**config.mk**
```make
export PLATFORM = asap7
export DESIGN_NAME = pipeline_hazard_ctrl
export DESIGN_NICKNAME = d
export VERILOG_FILES = /design/src/rtl/pipe_ctrl_pkg.sv /design/src/rtl/hazard_detect.sv /design/src/rtl/pipeline_hazard_ctrl.sv
export SDC_FILE = /design/constraint.sdc
export NUM_CORES = 1
export LEC_CHECK = 0
export BUFFER_PORTS_ARGS = -buffer_cell BUFx2_ASAP7_75t_R
export CAP_MARGIN = 20
export CORE_ASPECT_RATIO = 1.4
export CORE_MARGIN = 1.2
export CORE_UTILIZATION = 50
export CORNER = TC
export DETAILED_ROUTE_END_ITERATION = 10
export PLACE_DENSITY_LB_ADDON = 0.12
export SYNTH_ARGS = -nofsm -noshare
export SYNTH_HDL_FRONTEND = slang
export SYNTH_SLANG_ARGS = --single-unit
```
**constraint.sdc**
```tcl
# times in ps, capacitances in fF
create_clock -name clk -period 410 [get_ports clk]
set_input_delay 82 -clock clk [delete_from_list [all_inputs] [get_ports clk]]
set_output_delay 82 -clock clk [all_outputs]
set_load 1 [all_outputs]
```
**src/rtl/pipe_ctrl_pkg.sv**
```systemverilog
// -----------------------------------------------------------------------------
// pipe_ctrl_pkg
// Shared definitions for the pipeline hazard controller:
//   - control word width and the bit position of every control field
//   - NOP control word (all-zero), PC select and forwarding select codes
//   - FSM state type
//   - dst_hit(): does a stage writer collide with the ID-stage sources
// Optional feature macro used by the importing files: HAZARD_FORWARDING_EN
// -----------------------------------------------------------------------------
package pipe_ctrl_pkg;

    localparam int CW_W  = 15;
    localparam int REG_W = 5;

    // {RegDst,RegWrite,MemtoReg,Jump,JmpandLink,MemRead,MemWrite,
    //  BrEq,BrNe,ALUSrc,Issigned,ALUop[3:0]}
    localparam int CW_REGDST    = 14;
    localparam int CW_REGWRITE  = 13;
    localparam int CW_MEMTOREG  = 12;
    localparam int CW_JUMP      = 11;
    localparam int CW_JAL       = 10;
    localparam int CW_MEMREAD   = 9;
    localparam int CW_MEMWRITE  = 8;
    localparam int CW_BREQ      = 7;
    localparam int CW_BRNE      = 6;
    localparam int CW_ALUSRC    = 5;
    localparam int CW_ISSIGNED  = 4;
    localparam int CW_ALUOP_MSB = 3;
    localparam int CW_ALUOP_LSB = 0;

    localparam logic [CW_W-1:0] CTRL_NOP = '0;

    localparam logic [1:0] PC_SEQ = 2'd0;
    localparam logic [1:0] PC_BR  = 2'd1;
    localparam logic [1:0] PC_JMP = 2'd2;

    localparam logic [1:0] FWD_RF    = 2'd0;
    localparam logic [1:0] FWD_EXMEM = 2'd1;
    localparam logic [1:0] FWD_MEMWB = 2'd2;

    typedef enum logic {
        ST_RUN   = 1'b0,
        ST_STALL = 1'b1
    } state_t;

    // A writer hits when it writes a non-zero register that the ID
    // instruction reads ($0 never creates a dependence).
    function automatic logic dst_hit(
        input logic             reg_write,
        input logic [REG_W-1:0] dst,
        input logic [REG_W-1:0] rs,
        input logic [REG_W-1:0] rt,
        input logic             uses_rt
    );
        return reg_write && (dst != '0) &&
               ((dst == rs) || (uses_rt && (dst == rt)));
    endfunction

endpackage

```
**src/rtl/hazard_detect.sv**
```systemverilog
// -----------------------------------------------------------------------------
// hazard_detect
// Purely combinational hazard classification for the instruction in ID.
// Ports:
//   ex_reg_write, ex_mem_read, ex_dst  in   EX-stage writer info
//   mem_reg_write, mem_dst             in   MEM-stage writer info
//   id_rs, id_rt, id_uses_rt           in   ID-stage sources
//   stall_req                          out  ID instruction must be held
//   stall_len                          out  total stall cycles (0..2)
// Macro HAZARD_FORWARDING_EN: with forwarding only load-use stalls.
// -----------------------------------------------------------------------------
module hazard_detect
    import pipe_ctrl_pkg::*;
(
    input  logic             ex_reg_write,
    input  logic             ex_mem_read,
    input  logic [REG_W-1:0] ex_dst,
    input  logic             mem_reg_write,
    input  logic [REG_W-1:0] mem_dst,
    input  logic [REG_W-1:0] id_rs,
    input  logic [REG_W-1:0] id_rt,
    input  logic             id_uses_rt,
    output logic             stall_req,
    output logic [1:0]       stall_len
);

    logic ex_hit;
    logic mem_hit;
    logic load_use;

    always_comb begin
        ex_hit   = dst_hit(ex_reg_write, ex_dst, id_rs, id_rt, id_uses_rt);
        mem_hit  = dst_hit(mem_reg_write, mem_dst, id_rs, id_rt, id_uses_rt);
        load_use = ex_hit & ex_mem_read;

`ifdef HAZARD_FORWARDING_EN
        // ALU results are forwarded; only a load still in EX is too late.
        stall_len = load_use ? 2'd1 : 2'd0;
`else
        if (load_use)
            stall_len = 2'd1;
        else if (ex_hit)
            stall_len = 2'd2;
        else if (mem_hit)
            stall_len = 2'd1;
        else
            stall_len = 2'd0;
`endif

        stall_req = (stall_len != 2'd0);
    end

endmodule

```
**src/rtl/pipeline_hazard_ctrl.sv**
```systemverilog
// -----------------------------------------------------------------------------
// pipeline_hazard_ctrl
// Carries the decoded control word and destination register through
// ID/EX, EX/MEM and MEM/WB, detects load-use/RAW hazards, resolves branches
// in EX and redirects jumps from ID. Bubbles are all-zero control words.
// Ports:
//   clk, rst_n                 clock, synchronous active-low reset
//   id_ctrl, id_rs, id_rt      ID instruction control word and sources
//   id_uses_rt, id_dst         ID reads rt / destination register
//   ex_alu_zero                ALU zero flag of the EX instruction
//   pc_write, ifid_write       PC and IF/ID enables (low while stalled)
//   ifid_flush                 clear IF/ID (taken branch or jump)
//   pc_sel                     PC_SEQ / PC_BR / PC_JMP
//   ex/mem/wb_ctrl, *_dst      stage registers
//   fwd_a, fwd_b               forwarding selects (HAZARD_FORWARDING_EN only)
// Macro HAZARD_FORWARDING_EN adds the EX-stage forwarding selects.
// -----------------------------------------------------------------------------
module pipeline_hazard_ctrl
    import pipe_ctrl_pkg::*;
(
    input  logic             clk,
    input  logic             rst_n,
    input  logic [CW_W-1:0]  id_ctrl,
    input  logic [REG_W-1:0] id_rs,
    input  logic [REG_W-1:0] id_rt,
    input  logic             id_uses_rt,
    input  logic [REG_W-1:0] id_dst,
    input  logic             ex_alu_zero,
    output logic             pc_write,
    output logic             ifid_write,
    output logic             ifid_flush,
    output logic [1:0]       pc_sel,
    output logic [CW_W-1:0]  ex_ctrl,
    output logic [CW_W-1:0]  mem_ctrl,
    output logic [CW_W-1:0]  wb_ctrl,
    output logic [REG_W-1:0] ex_dst,
    output logic [REG_W-1:0] mem_dst,
    output logic [REG_W-1:0] wb_dst
`ifdef HAZARD_FORWARDING_EN
    ,
    output logic [1:0]       fwd_a,
    output logic [1:0]       fwd_b
`endif
);

    state_t     state;
    logic [1:0] stall_cnt;

    logic       stall_req;
    logic [1:0] stall_len;
    logic       br_taken;
    logic       stall;
    logic       id_jump;
    logic       bubble;

    hazard_detect u_hazard_detect (
        .ex_reg_write  (ex_ctrl[CW_REGWRITE]),
        .ex_mem_read   (ex_ctrl[CW_MEMREAD]),
        .ex_dst        (ex_dst),
        .mem_reg_write (mem_ctrl[CW_REGWRITE]),
        .mem_dst       (mem_dst),
        .id_rs         (id_rs),
        .id_rt         (id_rt),
        .id_uses_rt    (id_uses_rt),
        .stall_req     (stall_req),
        .stall_len     (stall_len)
    );

    // Priority: taken branch > stall > jump.
    always_comb begin
        br_taken = (ex_ctrl[CW_BREQ] & ex_alu_zero) |
                   (ex_ctrl[CW_BRNE] & ~ex_alu_zero);
        stall    = ~br_taken & ((state == ST_STALL) | stall_req);
        id_jump  = ~br_taken & ~stall &
                   (id_ctrl[CW_JUMP] | id_ctrl[CW_JAL]);
        bubble   = stall | br_taken;

        pc_write   = ~stall;
        ifid_write = ~stall;
        ifid_flush = br_taken | id_jump;

        if (br_taken)
            pc_sel = PC_BR;
        else if (id_jump)
            pc_sel = PC_JMP;
        else
            pc_sel = PC_SEQ;
    end

    // stall_cnt holds the stall cycles still owed after the current one,
    // so the detecting RUN cycle is itself the first stall cycle and a
    // one-cycle stall returns to RUN (re-evaluating the held instruction)
    // without lingering in STALL.
    always_ff @(posedge clk) begin
        if (!rst_n) begin
            state     <= ST_RUN;
            stall_cnt <= '0;
            ex_ctrl   <= CTRL_NOP;
            mem_ctrl  <= CTRL_NOP;
            wb_ctrl   <= CTRL_NOP;
            ex_dst    <= '0;
            mem_dst   <= '0;
            wb_dst    <= '0;
        end else begin
            mem_ctrl <= ex_ctrl;
            wb_ctrl  <= mem_ctrl;
            mem_dst  <= ex_dst;
            wb_dst   <= mem_dst;

            if (bubble) begin
                ex_ctrl <= CTRL_NOP;
                ex_dst  <= '0;
            end else begin
                ex_ctrl <= id_ctrl;
                ex_dst  <= id_dst;
            end

            if (br_taken) begin
                state     <= ST_RUN;
                stall_cnt <= '0;
            end else begin
                case (state)
                    ST_RUN: begin
                        if (stall_req && (stall_len > 2'd1)) begin
                            state     <= ST_STALL;
                            stall_cnt <= stall_len - 2'd1;
                        end else begin
                            stall_cnt <= '0;
                        end
                    end
                    ST_STALL: begin
                        stall_cnt <= stall_cnt - 2'd1;
                        if (stall_cnt <= 2'd1)
                            state <= ST_RUN;
                    end
                    default: begin
                        state     <= ST_RUN;
                        stall_cnt <= '0;
                    end
                endcase
            end
        end
    end

`ifdef HAZARD_FORWARDING_EN
    logic [REG_W-1:0] ex_rs;
    logic [REG_W-1:0] ex_rt;

    always_ff @(posedge clk) begin
        if (!rst_n) begin
            ex_rs <= '0;
            ex_rt <= '0;
        end else if (bubble) begin
            ex_rs <= '0;
            ex_rt <= '0;
        end else begin
            ex_rs <= id_rs;
            ex_rt <= id_rt;
        end
    end

    // EX/MEM holds the younger result, so it wins over MEM/WB.
    always_comb begin
        fwd_a = FWD_RF;
        fwd_b = FWD_RF;
        if (mem_ctrl[CW_REGWRITE] && (mem_dst != '0) && (mem_dst == ex_rs))
            fwd_a = FWD_EXMEM;
        else if (wb_ctrl[CW_REGWRITE] && (wb_dst != '0) && (wb_dst == ex_rs))
            fwd_a = FWD_MEMWB;
        if (mem_ctrl[CW_REGWRITE] && (mem_dst != '0) && (mem_dst == ex_rt))
            fwd_b = FWD_EXMEM;
        else if (wb_ctrl[CW_REGWRITE] && (wb_dst != '0) && (wb_dst == ex_rt))
            fwd_b = FWD_MEMWB;
    end
`endif

endmodule

```
==> key figures, run 1 <==
Routing
  • Drt first pass iters: 2
  • Residual DRC: 0
  • Routed via count: 2,093
  • Via density: 4.983
  • Routed Antenna Nets: 0
  • Routed len/inst: roughly 1.4 µm
  • WL final: 581 µm
  • Initial DRC Count: 17

Placement
  • Port buffer count: 98
  • DPL Wire Length: slightly below 500 µm
  • Final GP Congestion: 0.5089

Synth
  • Top post-synthesis cells by area: DFFHQNx1, AND2x2, INVx1, AND3x2, XOR2x1
  • Syn Nets: 281
  • Top-count cell post-synth: DFFHQNx1
  • Warning count from the yosys run: 1
  • Leading area contributor after synthesis: DFFHQNx1
  • Avg Cell Area, Syn: 0.1387 µm²
  • Main combinational cell family by area after synthesis: simple AND/OR/NAND/NOR gates
  • Adder-cell share of the synthesized area: 0%
  • Compound-Gate Fraction of Synth Area: 3.617%
  • FF+latch count, synth: 63
  • Cell count after synthesis: 247
  • Post-Synthesis Cell Area: 34.26 µm²
  • Register area share after synthesis: 53.62%
  • Top cell type's share of synthesized area: 53.62%
  • Synth cell count leaders: DFFHQNx1, INVx1, AND2x2
  • Post-synth ARST share: 0%
  • Top FF cell, synth: DFFHQNx1
  • XOR/XNOR Fraction of Synth Area: 10.30%
  • Synth cell types: 22
  • Simple-gate share of the synthesized area: 20.85%

Die
  • Core Rows: 35
  • Num ports: ~100
  • Core area: approximately 65 µm²
  • Die Width: 9.396 µm
  • Die ar.: 114.6 µm²
  • Die Height: 12.19 µm
  • Starting Density: 52.46%

Setup path
  • Kind of end point of the critical path: output port
  • Crit path max fanout: 3
  • Crit path DAT: 311 ps
  • CP Class: reg2out
  • Worst EP required: 328 ps
  • Worst Setup Start Kind: flop

Global route
  • First-pass GRT wire length: 914 µm
  • Vias in the first global route: 2,065
  • Total grt overflow: 0
  • Gr usage total: under 10%
  • Largest net degree at the start of global routing: 40

Pwr
  • Leak pwr: 41.64 nW
  • Worst vdd ir: 2.531 mV
  • Pwr dens: 8448 nW/µm²

Timing
  • Max Clock Skew: 6.284 ps
  • Total Negative Setup Slacks: 0 ps
  • Fin. Hold Viols: 0
  • Final worst-path cycle share: between 90% and 100%
  • Final Max Tran Viols: 0
  • Crit path time final: about 400 ps
  • F_max: 2.542 GHz
  • RSZ-0062 raised after global routing: false
  • Slew @ Worst Pin: 92.13 ps
  • Setup violators final: 0
  • Worst slew margin: 71.21%
  • Hold WS: 29.50 ps

Final layout
  • Area delta synth->final: 29.53%
  • NumNets Final: 379
  • Share of layout cells above drive strength 1: roughly 60%
  • N_diodes: 0

Clock tree
  • Hold Buf Count CTS: 0
  • Clk pin slew, worst setup/hold paths: 34 ps
  • Clock root cell: BUFx2
  • Insertion delay to the later sink of the worst-skew pair: 62 ps
  • Cts bufs inserted: 9
  • Post-CTS Resized: 0
  • H-tree Lvls: 3
  • TritonCTS clock tree: done
  • Clock buffer depth: 2
  • CTS sink cnt: 63
  • Post CTS Setup Buffer Count: 0

Min path
  • Tightest Hold Check Type: in2reg

Job
  • MaxCap Viol Count: 0

Outcome
  • Status: finished clean
## layer usage
metal	vias to the layer above	global-route usage, %	wire length [µm]
M7	-	0	0
M5	0	4.807	58
M6	0	0	0
M1	900	-	-
M3	145	12.14	254
M2	984	11.93	213
M4	64	3.170	55
## state kept, by name (all words and copies together), names as in the netlist
| signal | flops |
|---|---|
| mem_dst | 5 |
| wb_ctrl | 15 |
| ex_dst | 5 |
| mem_ctrl | 15 |
| state | 1 |
| wb_dst | 5 |
| stall_cnt | 2 |
| ex_ctrl | 15 |
## layout make-up
class / instances / area, µm²
Clock inverter: 3 / 0.2187
Sequential cell: 63 / 18.39
Multi-Input combinational cell: 108 / 11.91
Tap cell: 70 / 2.041
Clock buffer: 13 / 1.618
Timing Repair Buffer: 100 / 7.319
Fill cell: 369 / 20.94
Inverter: 63 / 2.887
## critical path: stages, from the launching register on
cell,delay (ps)
DFFHQNx1,72
XOR2x2,41
AND4x1,31
AO21x2,26
AOI221x1,25
OR2x6,33
BUFx2,20
## final timing paths
| path | from | cells past startpoint | slack, ps | end |
|---|---|---|---|---|
| max | ex_dst[2]$_SDFF_PP0_ | 6 | 17 | ifid_write |
| min | id_ctrl[7] | 2 | 29 | ex_ctrl[7]$_SDFF_PP0_ |
| min reg2reg | mem_ctrl[9]$_SDFF_PN0_ | 2 | 56 | wb_ctrl[9]$_SDFF_PN0_ |
| max reg2reg | ex_dst[3]$_SDFF_PP0_ | 6 | 126 | ex_ctrl[0]$_SDFF_PP0_ |
## where the power goes
| part | internal (mW) | switching [mW] | leakage, nW | total, mW |
|---|---|---|---|---|
| clock | 0.0736 | 0.0649 | 2.31 | 0.139 |
| combinational | 0.0258 | 0.0182 | 25.3 | 0.0440 |
| sequential | 0.189 | 0.00385 | 14.1 | 0.192 |
## layout by cell type (no fill, tap or decap), drive strengths merged
cell,instances
AND4,3
XOR2,20
INV,66
AOI22,1
OA21,5
DFFHQN,63
AND3,22
AND2,45
OR4,2
XNOR2,1
OR2,1
NOR2,1
AND5,2
BUF,113
AO21,4
AOI221,1
## logic make-up after synthesis
group,Yosys count
simple gates,76
buf+inv,76
flops,63
xor+xnor,21
compound gates,11
## per-stage QoR
stage	std cells	utilization (%)	cell area, µm²	total power, mW	worst slack, ps
6_report	420	67.95	44.38	0.3749	16.60
5_1_grt	420	67.95	44.38	0.3855	2.776
4_1_cts	420	67.92	44.37	0.3768	10.16
3_5_place_dp	404	65.11	42.53	0.2448	55.59
3_3_place_gp	404	65.11	42.53	0.2442	53.59
2_1_floorplan	247	-	34.26	0.2282	55.10
Note: power is estimated with default switching activity, not from simulation.
==> inputs of run 2 (changes only) <==
--- a/config.mk
+++ b/config.mk
@@ -13,6 +13,9 @@
 export CORNER = TC
 export DETAILED_ROUTE_END_ITERATION = 10
 export PLACE_DENSITY_LB_ADDON = 0.12
+export RECOVER_POWER = 100
 export SYNTH_ARGS = -nofsm -noshare
 export SYNTH_HDL_FRONTEND = slang
+export SYNTH_HIERARCHICAL = 1
+export SYNTH_MINIMUM_KEEP_SIZE = 0
 export SYNTH_SLANG_ARGS = --single-unit
==> run 2 against run 1 <==
Largest cell class unchanged. Design area grew 3.2%. Synthesized cell count grew 2.8%. The flow now finishes with violations (setup timing). Combinational power grew 12%.
==> key figures, run 2 <==
Setup path
  • Crit path DAT: 350 ps
  • CP Class: reg2out
  • Worst Setup Start Kind: flop
  • R2r setup slk: 75 ps
  • Cells on worst reg2reg path: 11
  • Worst r2r dst: stall_cnt[1]$_SDFF_PP0_
  • Kind of end point of the critical path: output port
  • Crit path max fanout: 5
  • Worst EP required: 328 ps
  • CP Launch Point: ex_dst[3]$_SDFF_PP0_
  • Worst r2r src: ex_dst[3]$_SDFF_PP0_

Synth
  • Main combinational cell family by area after synthesis: simple AND/OR/NAND/NOR gates
  • Register area share after synthesis: 52.50%
  • Simple-gate share of the synthesized area: 23.29%
  • Top cell type's share of synthesized area: a little over half
  • Avg Cell Area, Syn: around 0.14 µm²
  • Top FF cell, synth: DFFHQNx1
  • Post-synth ARST share: 0%
  • Synth cell types: 22
  • Synth cell count leaders: DFFHQNx1, INVx1, AND2x2
  • XOR/XNOR Fraction of Synth Area: 9.875%
  • Top post-synthesis cells by area: DFFHQNx1, AND2x2, INVx1, AND4x2, XNOR2x2
  • Warning count from the yosys run: 33
  • Post-Synthesis Cell Area: around 35 µm²
  • FF+latch count, synth: 63
  • Leading area contributor after synthesis: DFFHQNx1
  • Adder-cell share of the synthesized area: 0%
  • Syn Nets: 288
  • Cell count after synthesis: 254
  • Compound-Gate Fraction of Synth Area: 3.083%

Placement
  • Post-Place Setup Slack: roughly 6.9 ps
  • DPL Wire Length: 488.7 µm
  • Area after DPL: between 40 and 50 µm²
  • Port buffer count: 98
  • Final GP Congestion: 0.5194

Global route
  • Vias in the first global route: 2,338
  • First-pass GRT wire length: 1.009 mm
  • Gr usage total: 6.972%
  • Total grt overflow: 0
  • Largest net degree at the start of global routing: 64

Final layout
  • Finished Cell Area: roughly 46 µm²
  • Commonest non-fill, non-tap cell in the layout: BUFx2
  • N_diodes: 0
  • Commonest non-fill, non-tap cells in the layout: BUFx2, DFFHQNx1, INVx1
  • Area delta synth->final: 30.83%
  • Largest regs: ex_ctrl (15), mem_ctrl (15), wb_ctrl (15)
  • Sequential cell area: 18.37 µm²
  • Share of layout cells above drive strength 1: 60.71%
  • NumNets Final: roughly 390
  • Area occupied by multi-input gates: 12.68 µm²
  • Filler cells: 400

Routing
  • Via density: 5.174
  • M4 wire length: 62 µm
  • Residual DRC: 0
  • WL M2: 218 µm
  • Initial DRC Count: 32
  • Drt first pass iters: 2
  • Routed len/inst: approximately 1.4 µm
  • Routed via count: ~2,300
  • M3 WL: approximately 260 µm
  • WL final: roughly 620 µm
  • Routed Antenna Nets: 0

Clock tree
  • Hold Buf Count CTS: 0
  • Clock root cell: BUFx2
  • Clk pin slew, worst setup/hold paths: ~33 ps
  • Clock buffer depth: 2
  • TritonCTS clock tree: done
  • Cts bufs inserted: 9
  • Insertion delay to the later sink of the worst-skew pair: 61 ps
  • CTS sink cnt: 63
  • H-tree Lvls: 3

Min path
  • Hold Startpoint: id_ctrl[5]
  • Hold Path End: ex_ctrl[5]$_SDFF_PP0_
  • Tightest Hold Check Type: in2reg
  • Hold depth: 2

Pwr
  • Leak pwr: approximately 43 nW
  • Pwr dens: 8045 nW/µm²
  • Worst vdd ir: 1.952 mV

Outcome
  • Status: finished, violations left
  • Violated checks: setup timing

Timing
  • Slew @ Worst Pin: around 210 ps
  • Final Max Tran Viols: 0
  • Worst slew margin: 33.83%
  • Crit path time final: 432.2 ps
  • Final worst-path cycle share: 105.4%
  • Fin. Hold Viols: 0
  • RSZ-0062 raised after global routing: true
  • Setup violators final: 4
  • F_max: 2.314 GHz
  • Final WS setup: -22.18 ps
  • Max Clock Skew: between 5 and 6 ps

Die
  • Starting Density: 51.28%
  • Die Height: 12.30 µm
  • Core area: 68.23 µm²
  • Die ar.: about 120 µm²
  • Num ports: 99
  • Die Width: 9.470 µm
  • Core Rows: 36

Job
  • MaxCap Viol Count: 0
## run 2: cell count changes after synthesis, sizes merged, moves of 2 or more
cell	delta
AND4	+23
AND3	-20
XNOR2	+20
XOR2	-20
OA21	-5
NAND2	+4
OA211	+2
OAI21	+2
OR4	-2
OR5	+2
## run 2: worst max path at each step
stage | endpoint
finish | pc_sel[1]
global route | pc_sel[1]
CTS | pc_sel[1]
detailed placement | pc_sel[1]
global placement | pc_sel[1]
floorplan | pc_write
## run 2: cell type report
| type | count | area share, % |
|---|---|---|
| Tap cell | 72 | 4.586 |
| Clock buffer | 13 | 3.153 |
| Timing Repair Buffer | 107 | 17.32 |
| Inverter | 64 | 6.561 |
| Clock inverter | 3 | 0.5414 |
| Multi-Input combinational cell | 114 | 27.71 |
| Sequential cell | 63 | 40.13 |
## run 2: repair_timing
action,in CTS,in global routing
setup buffers,4,2
resized for setup,12,0
endpoints found under the setup margin,4,4
pin swaps,5,4
endpoints found under the hold margin,0,0
## run 2: layer usage
metal / track usage (%) / up-vias / part of all wire (%)
M1: - / 973 / -
M2: 13.18 / 1071 / 35
M3: 12.42 / 144 / 42
M4: 3.155 / 68 / 10
M5: 6.041 / 0 / 12
M6: 0 / 0 / 0
M7: 0 / - / 0
## run 2: kinds of logic (layout without fill, tap and decap cells)
kind of cell,after synthesis,after routing
AO/OA/AOI/OAI,10,10
XOR/XNOR,21,21
buffers and inverters,77,187
flip-flops,63,63
AND/OR/NAND/NOR,83,83
## run 2: where the power goes
| group | total, mW | internal [mW] | leakage (nW) | switching (mW) |
|---|---|---|---|---|
| logic | 0.0492 | 0.0277 | 27.0 | 0.0215 |
| clock network | 0.129 | 0.0627 | 2.02 | 0.0658 |
| registers | 0.191 | 0.188 | 14.0 | 0.00229 |
## run 2: stage by stage
step                      util, %  cells  power, mW  hold slack [ps]  TNS, ps
after floorplan                 -    254     0.2296            66.40        0
final                       67.09    436     0.3683            31.80   -44.71
after CTS                   66.86    434     0.3704            28.08   -61.07
after global routing        67.09    436     0.3791            24.29   -107.5
after global placement      63.61    414     0.2456            63.22        0
after detailed placement    63.61    414     0.2460            63.31        0
## run 2: worst max-delay path: stages, from the launching register on
cell      delay (ps)
DFFHQNx1          57
INVx2             20
XNOR2x1           24
AND5x1            43
AO21x2            20
AO33x2            38
INVx2             11
AND2x2            21
OA211x2           35
BUFx3             19
==> inputs of run 3 (changes only) <==
--- a/config.mk
+++ b/config.mk
@@ -12,7 +12,7 @@
 export CORE_UTILIZATION = 50
 export CORNER = TC
 export DETAILED_ROUTE_END_ITERATION = 10
-export PLACE_DENSITY_LB_ADDON = 0.12
+export PLACE_DENSITY = 0.9
 export RECOVER_POWER = 100
 export SYNTH_ARGS = -nofsm -noshare
 export SYNTH_HDL_FRONTEND = slang
==> run 3 against run 2 <==
The flow still finishes with violations (setup timing). Die area is the same. Hold slack lost 2.6 ps. Setup slack lost 0.38 ps. Largest power group is now the clock network. Flip-flop and latch count is the same. Highest routed layer unchanged. Global-route usage grew 0.44 points. Design area grew 2.1%.
==> key figures, run 3 (same netlist as run 2, synthesis figures left out) <==
Final layout
  • N_diodes: 0
  • Finished Cell Area: 46.73 µm²
  • Commonest non-fill, non-tap cells in the layout: BUFx2, DFFHQNx1, INVx1
  • NumNets Final: 391
  • Largest regs: ex_ctrl (15), mem_ctrl (15), wb_ctrl (15)
  • Area delta synth->final: 33.54%
  • Commonest non-fill, non-tap cell in the layout: BUFx2
  • Share of layout cells above drive strength 1: between 60% and 70%

Clock tree
  • Clock root cell: BUFx2
  • Cts bufs inserted: 9
  • Clk pin slew, worst setup/hold paths: ~36 ps
  • Hold Buf Count CTS: 0
  • TritonCTS clock tree: done
  • Clock buffer depth: 2
  • CTS sink cnt: 63
  • H-tree Lvls: 3
  • Insertion delay to the later sink of the worst-skew pair: between 60 and 70 ps

Pwr
  • Switching Power: 0.09496 mW
  • Sw Ratio: 21.80%
  • Sequential cell fraction of total power: 43.7%
  • Comb pwr share: 11.1%
  • Leak pwr: 45.01 nW
  • Clock network fraction of design power: 45.1%
  • Worst vdd ir: ~2.6 mV
  • P_int: 0.3405 mW
  • Pwr dens: 9321 nW/µm²

Routing
  • Routed Antenna Nets: 0
  • Drt first pass iters: 3
  • Residual DRC: 0
  • Initial DRC Count: 49
  • Via density: 5.290
  • Routed via count: 2,296
  • WL final: 659 µm
  • Routed len/inst: between 1.5 and 2 µm

Timing
  • Setup violators final: 4
  • F_max: 2.312 GHz
  • RSZ-0062 raised after global routing: true
  • Final worst-path cycle share: 105.5%
  • Final Max Tran Viols: 0
  • Hold WS: 29.23 ps
  • Worst slew margin: 33.63%
  • Final WS setup: -22.56 ps
  • Slew @ Worst Pin: around 210 ps
  • Crit path time final: 432.6 ps
  • Max Clock Skew: 5.460 ps
  • Fin. Hold Viols: 0

Setup path
  • Crit path max fanout: 5
  • Worst EP required: 328 ps
  • R2r setup slk: 76 ps
  • Kind of end point of the critical path: output port
  • Worst Setup Start Kind: flop
  • CP Class: reg2out
  • Crit path DAT: 351 ps

Placement
  • DPL Wire Length: 518.6 µm
  • Port buffer count: 98
  • Final GP Congestion: 0.5313
  • Area after DPL: 43.32 µm²

Job
  • MaxCap Viol Count: 0

Global route
  • Gr usage total: 7.409%
  • Largest net degree at the start of global routing: 64
  • Total grt overflow: 0
  • Vias in the first global route: ~2,300
  • First-pass GRT wire length: roughly 1.1 mm

Die
  • Die Height: between 10 and 15 µm
  • Die Width: 9.470 µm
  • Num ports: about 100
  • Core Rows: 36
  • Starting Density: 51.28%
  • Die ar.: 116.5 µm²
  • Core area: 68.23 µm²

Outcome
  • Status: finished, violations left
  • Violated checks: setup timing

Min path
  • Tightest Hold Check Type: in2reg
==> run 3: cell count changes in the layout (fill, tap and decap cells not counted) <==
cell / delta
AND2x4: +1
BUFx24: +3
INVx3: -1
INVx6: +1
BUFx3: +1
BUFx2: -3
AND2x2: -1
BUFx4f: -2
INVx5: -1
==> run 3: timing repair <==
item / in CTS / in global routing
gates resized for setup: 14 / 1
setup endpoints to repair: 4 / 4
pin swaps: 5 / 4
setup buffers: 4 / 1
==> run 3: power groups by stage <==
stage / clock (mW) / combinational [mW] / sequential, mW
2_1_floorplan: 0 / 0.0315 / 0.198
3_3_place_gp: 0 / 0.0468 / 0.198
3_5_place_dp: 0 / 0.0475 / 0.198
4_1_cts: 0.198 / 0.0489 / 0.191
5_1_grt: 0.204 / 0.0511 / 0.191
6_report: 0.197 / 0.0485 / 0.190
==> run 3: routing by layer <==
layer	vias up	track usage [%]	routed length [µm]
M1	969	-	-
M2	1108	13.33	211
M3	145	15.21	327
M4	74	2.942	53
M5	0	4.890	67
M6	0	0	0
M7	-	0	0
==> run 3: metrics by stage <==
stage | power, mW | instances | worst slack (ps) | utilization (%) | setup TNS, ps
floorplan | 0.2296 | 254 | 53.62 | - | 0
global placement | 0.2450 | 413 | 7.308 | 63.48 | 0
detailed placement | 0.2458 | 413 | 7.807 | 63.48 | 0
CTS | 0.4374 | 433 | -24.29 | 68.27 | -54.64
global route | 0.4457 | 434 | -36.60 | 68.48 | -120.0
finish | 0.4355 | 434 | -22.56 | 68.48 | -60.41
==> run 3: path summary, 6_finish.rpt <==
check,start,endpoint,cells after the start
setup reg to reg,ex_dst[2]$_SDFF_PP0_,ex_ctrl[14]$_SDFF_PP0_,9
hold / removal,id_ctrl[8],ex_ctrl[8]$_SDFF_PP0_,2
hold reg to reg,mem_ctrl[1]$_SDFF_PN0_,wb_ctrl[1]$_SDFF_PN0_,2
setup / recovery,ex_dst[3]$_SDFF_PP0_,pc_sel[1],9
==> run 3: area by class of cell <==
class,count,area (µm²)
inverters,64,3.003
well taps,72,2.100
multi-input cells,114,12.74
repair buffers,105,7.800
fillers,334,21.51
clock inverters,2,0.1895
flip-flops and latches,63,18.37
clock buffers,14,2.522
==> run 3: critical path, stage by stage, from the launching register on <==
cell	delay [ps]
DFFHQNx1	58
INVx2	20
XNOR2x1	24
AND5x1	43
AO21x2	20
AO33x2	36
INVx2	12
AND2x4	19
OA211x2	34
BUFx3	19
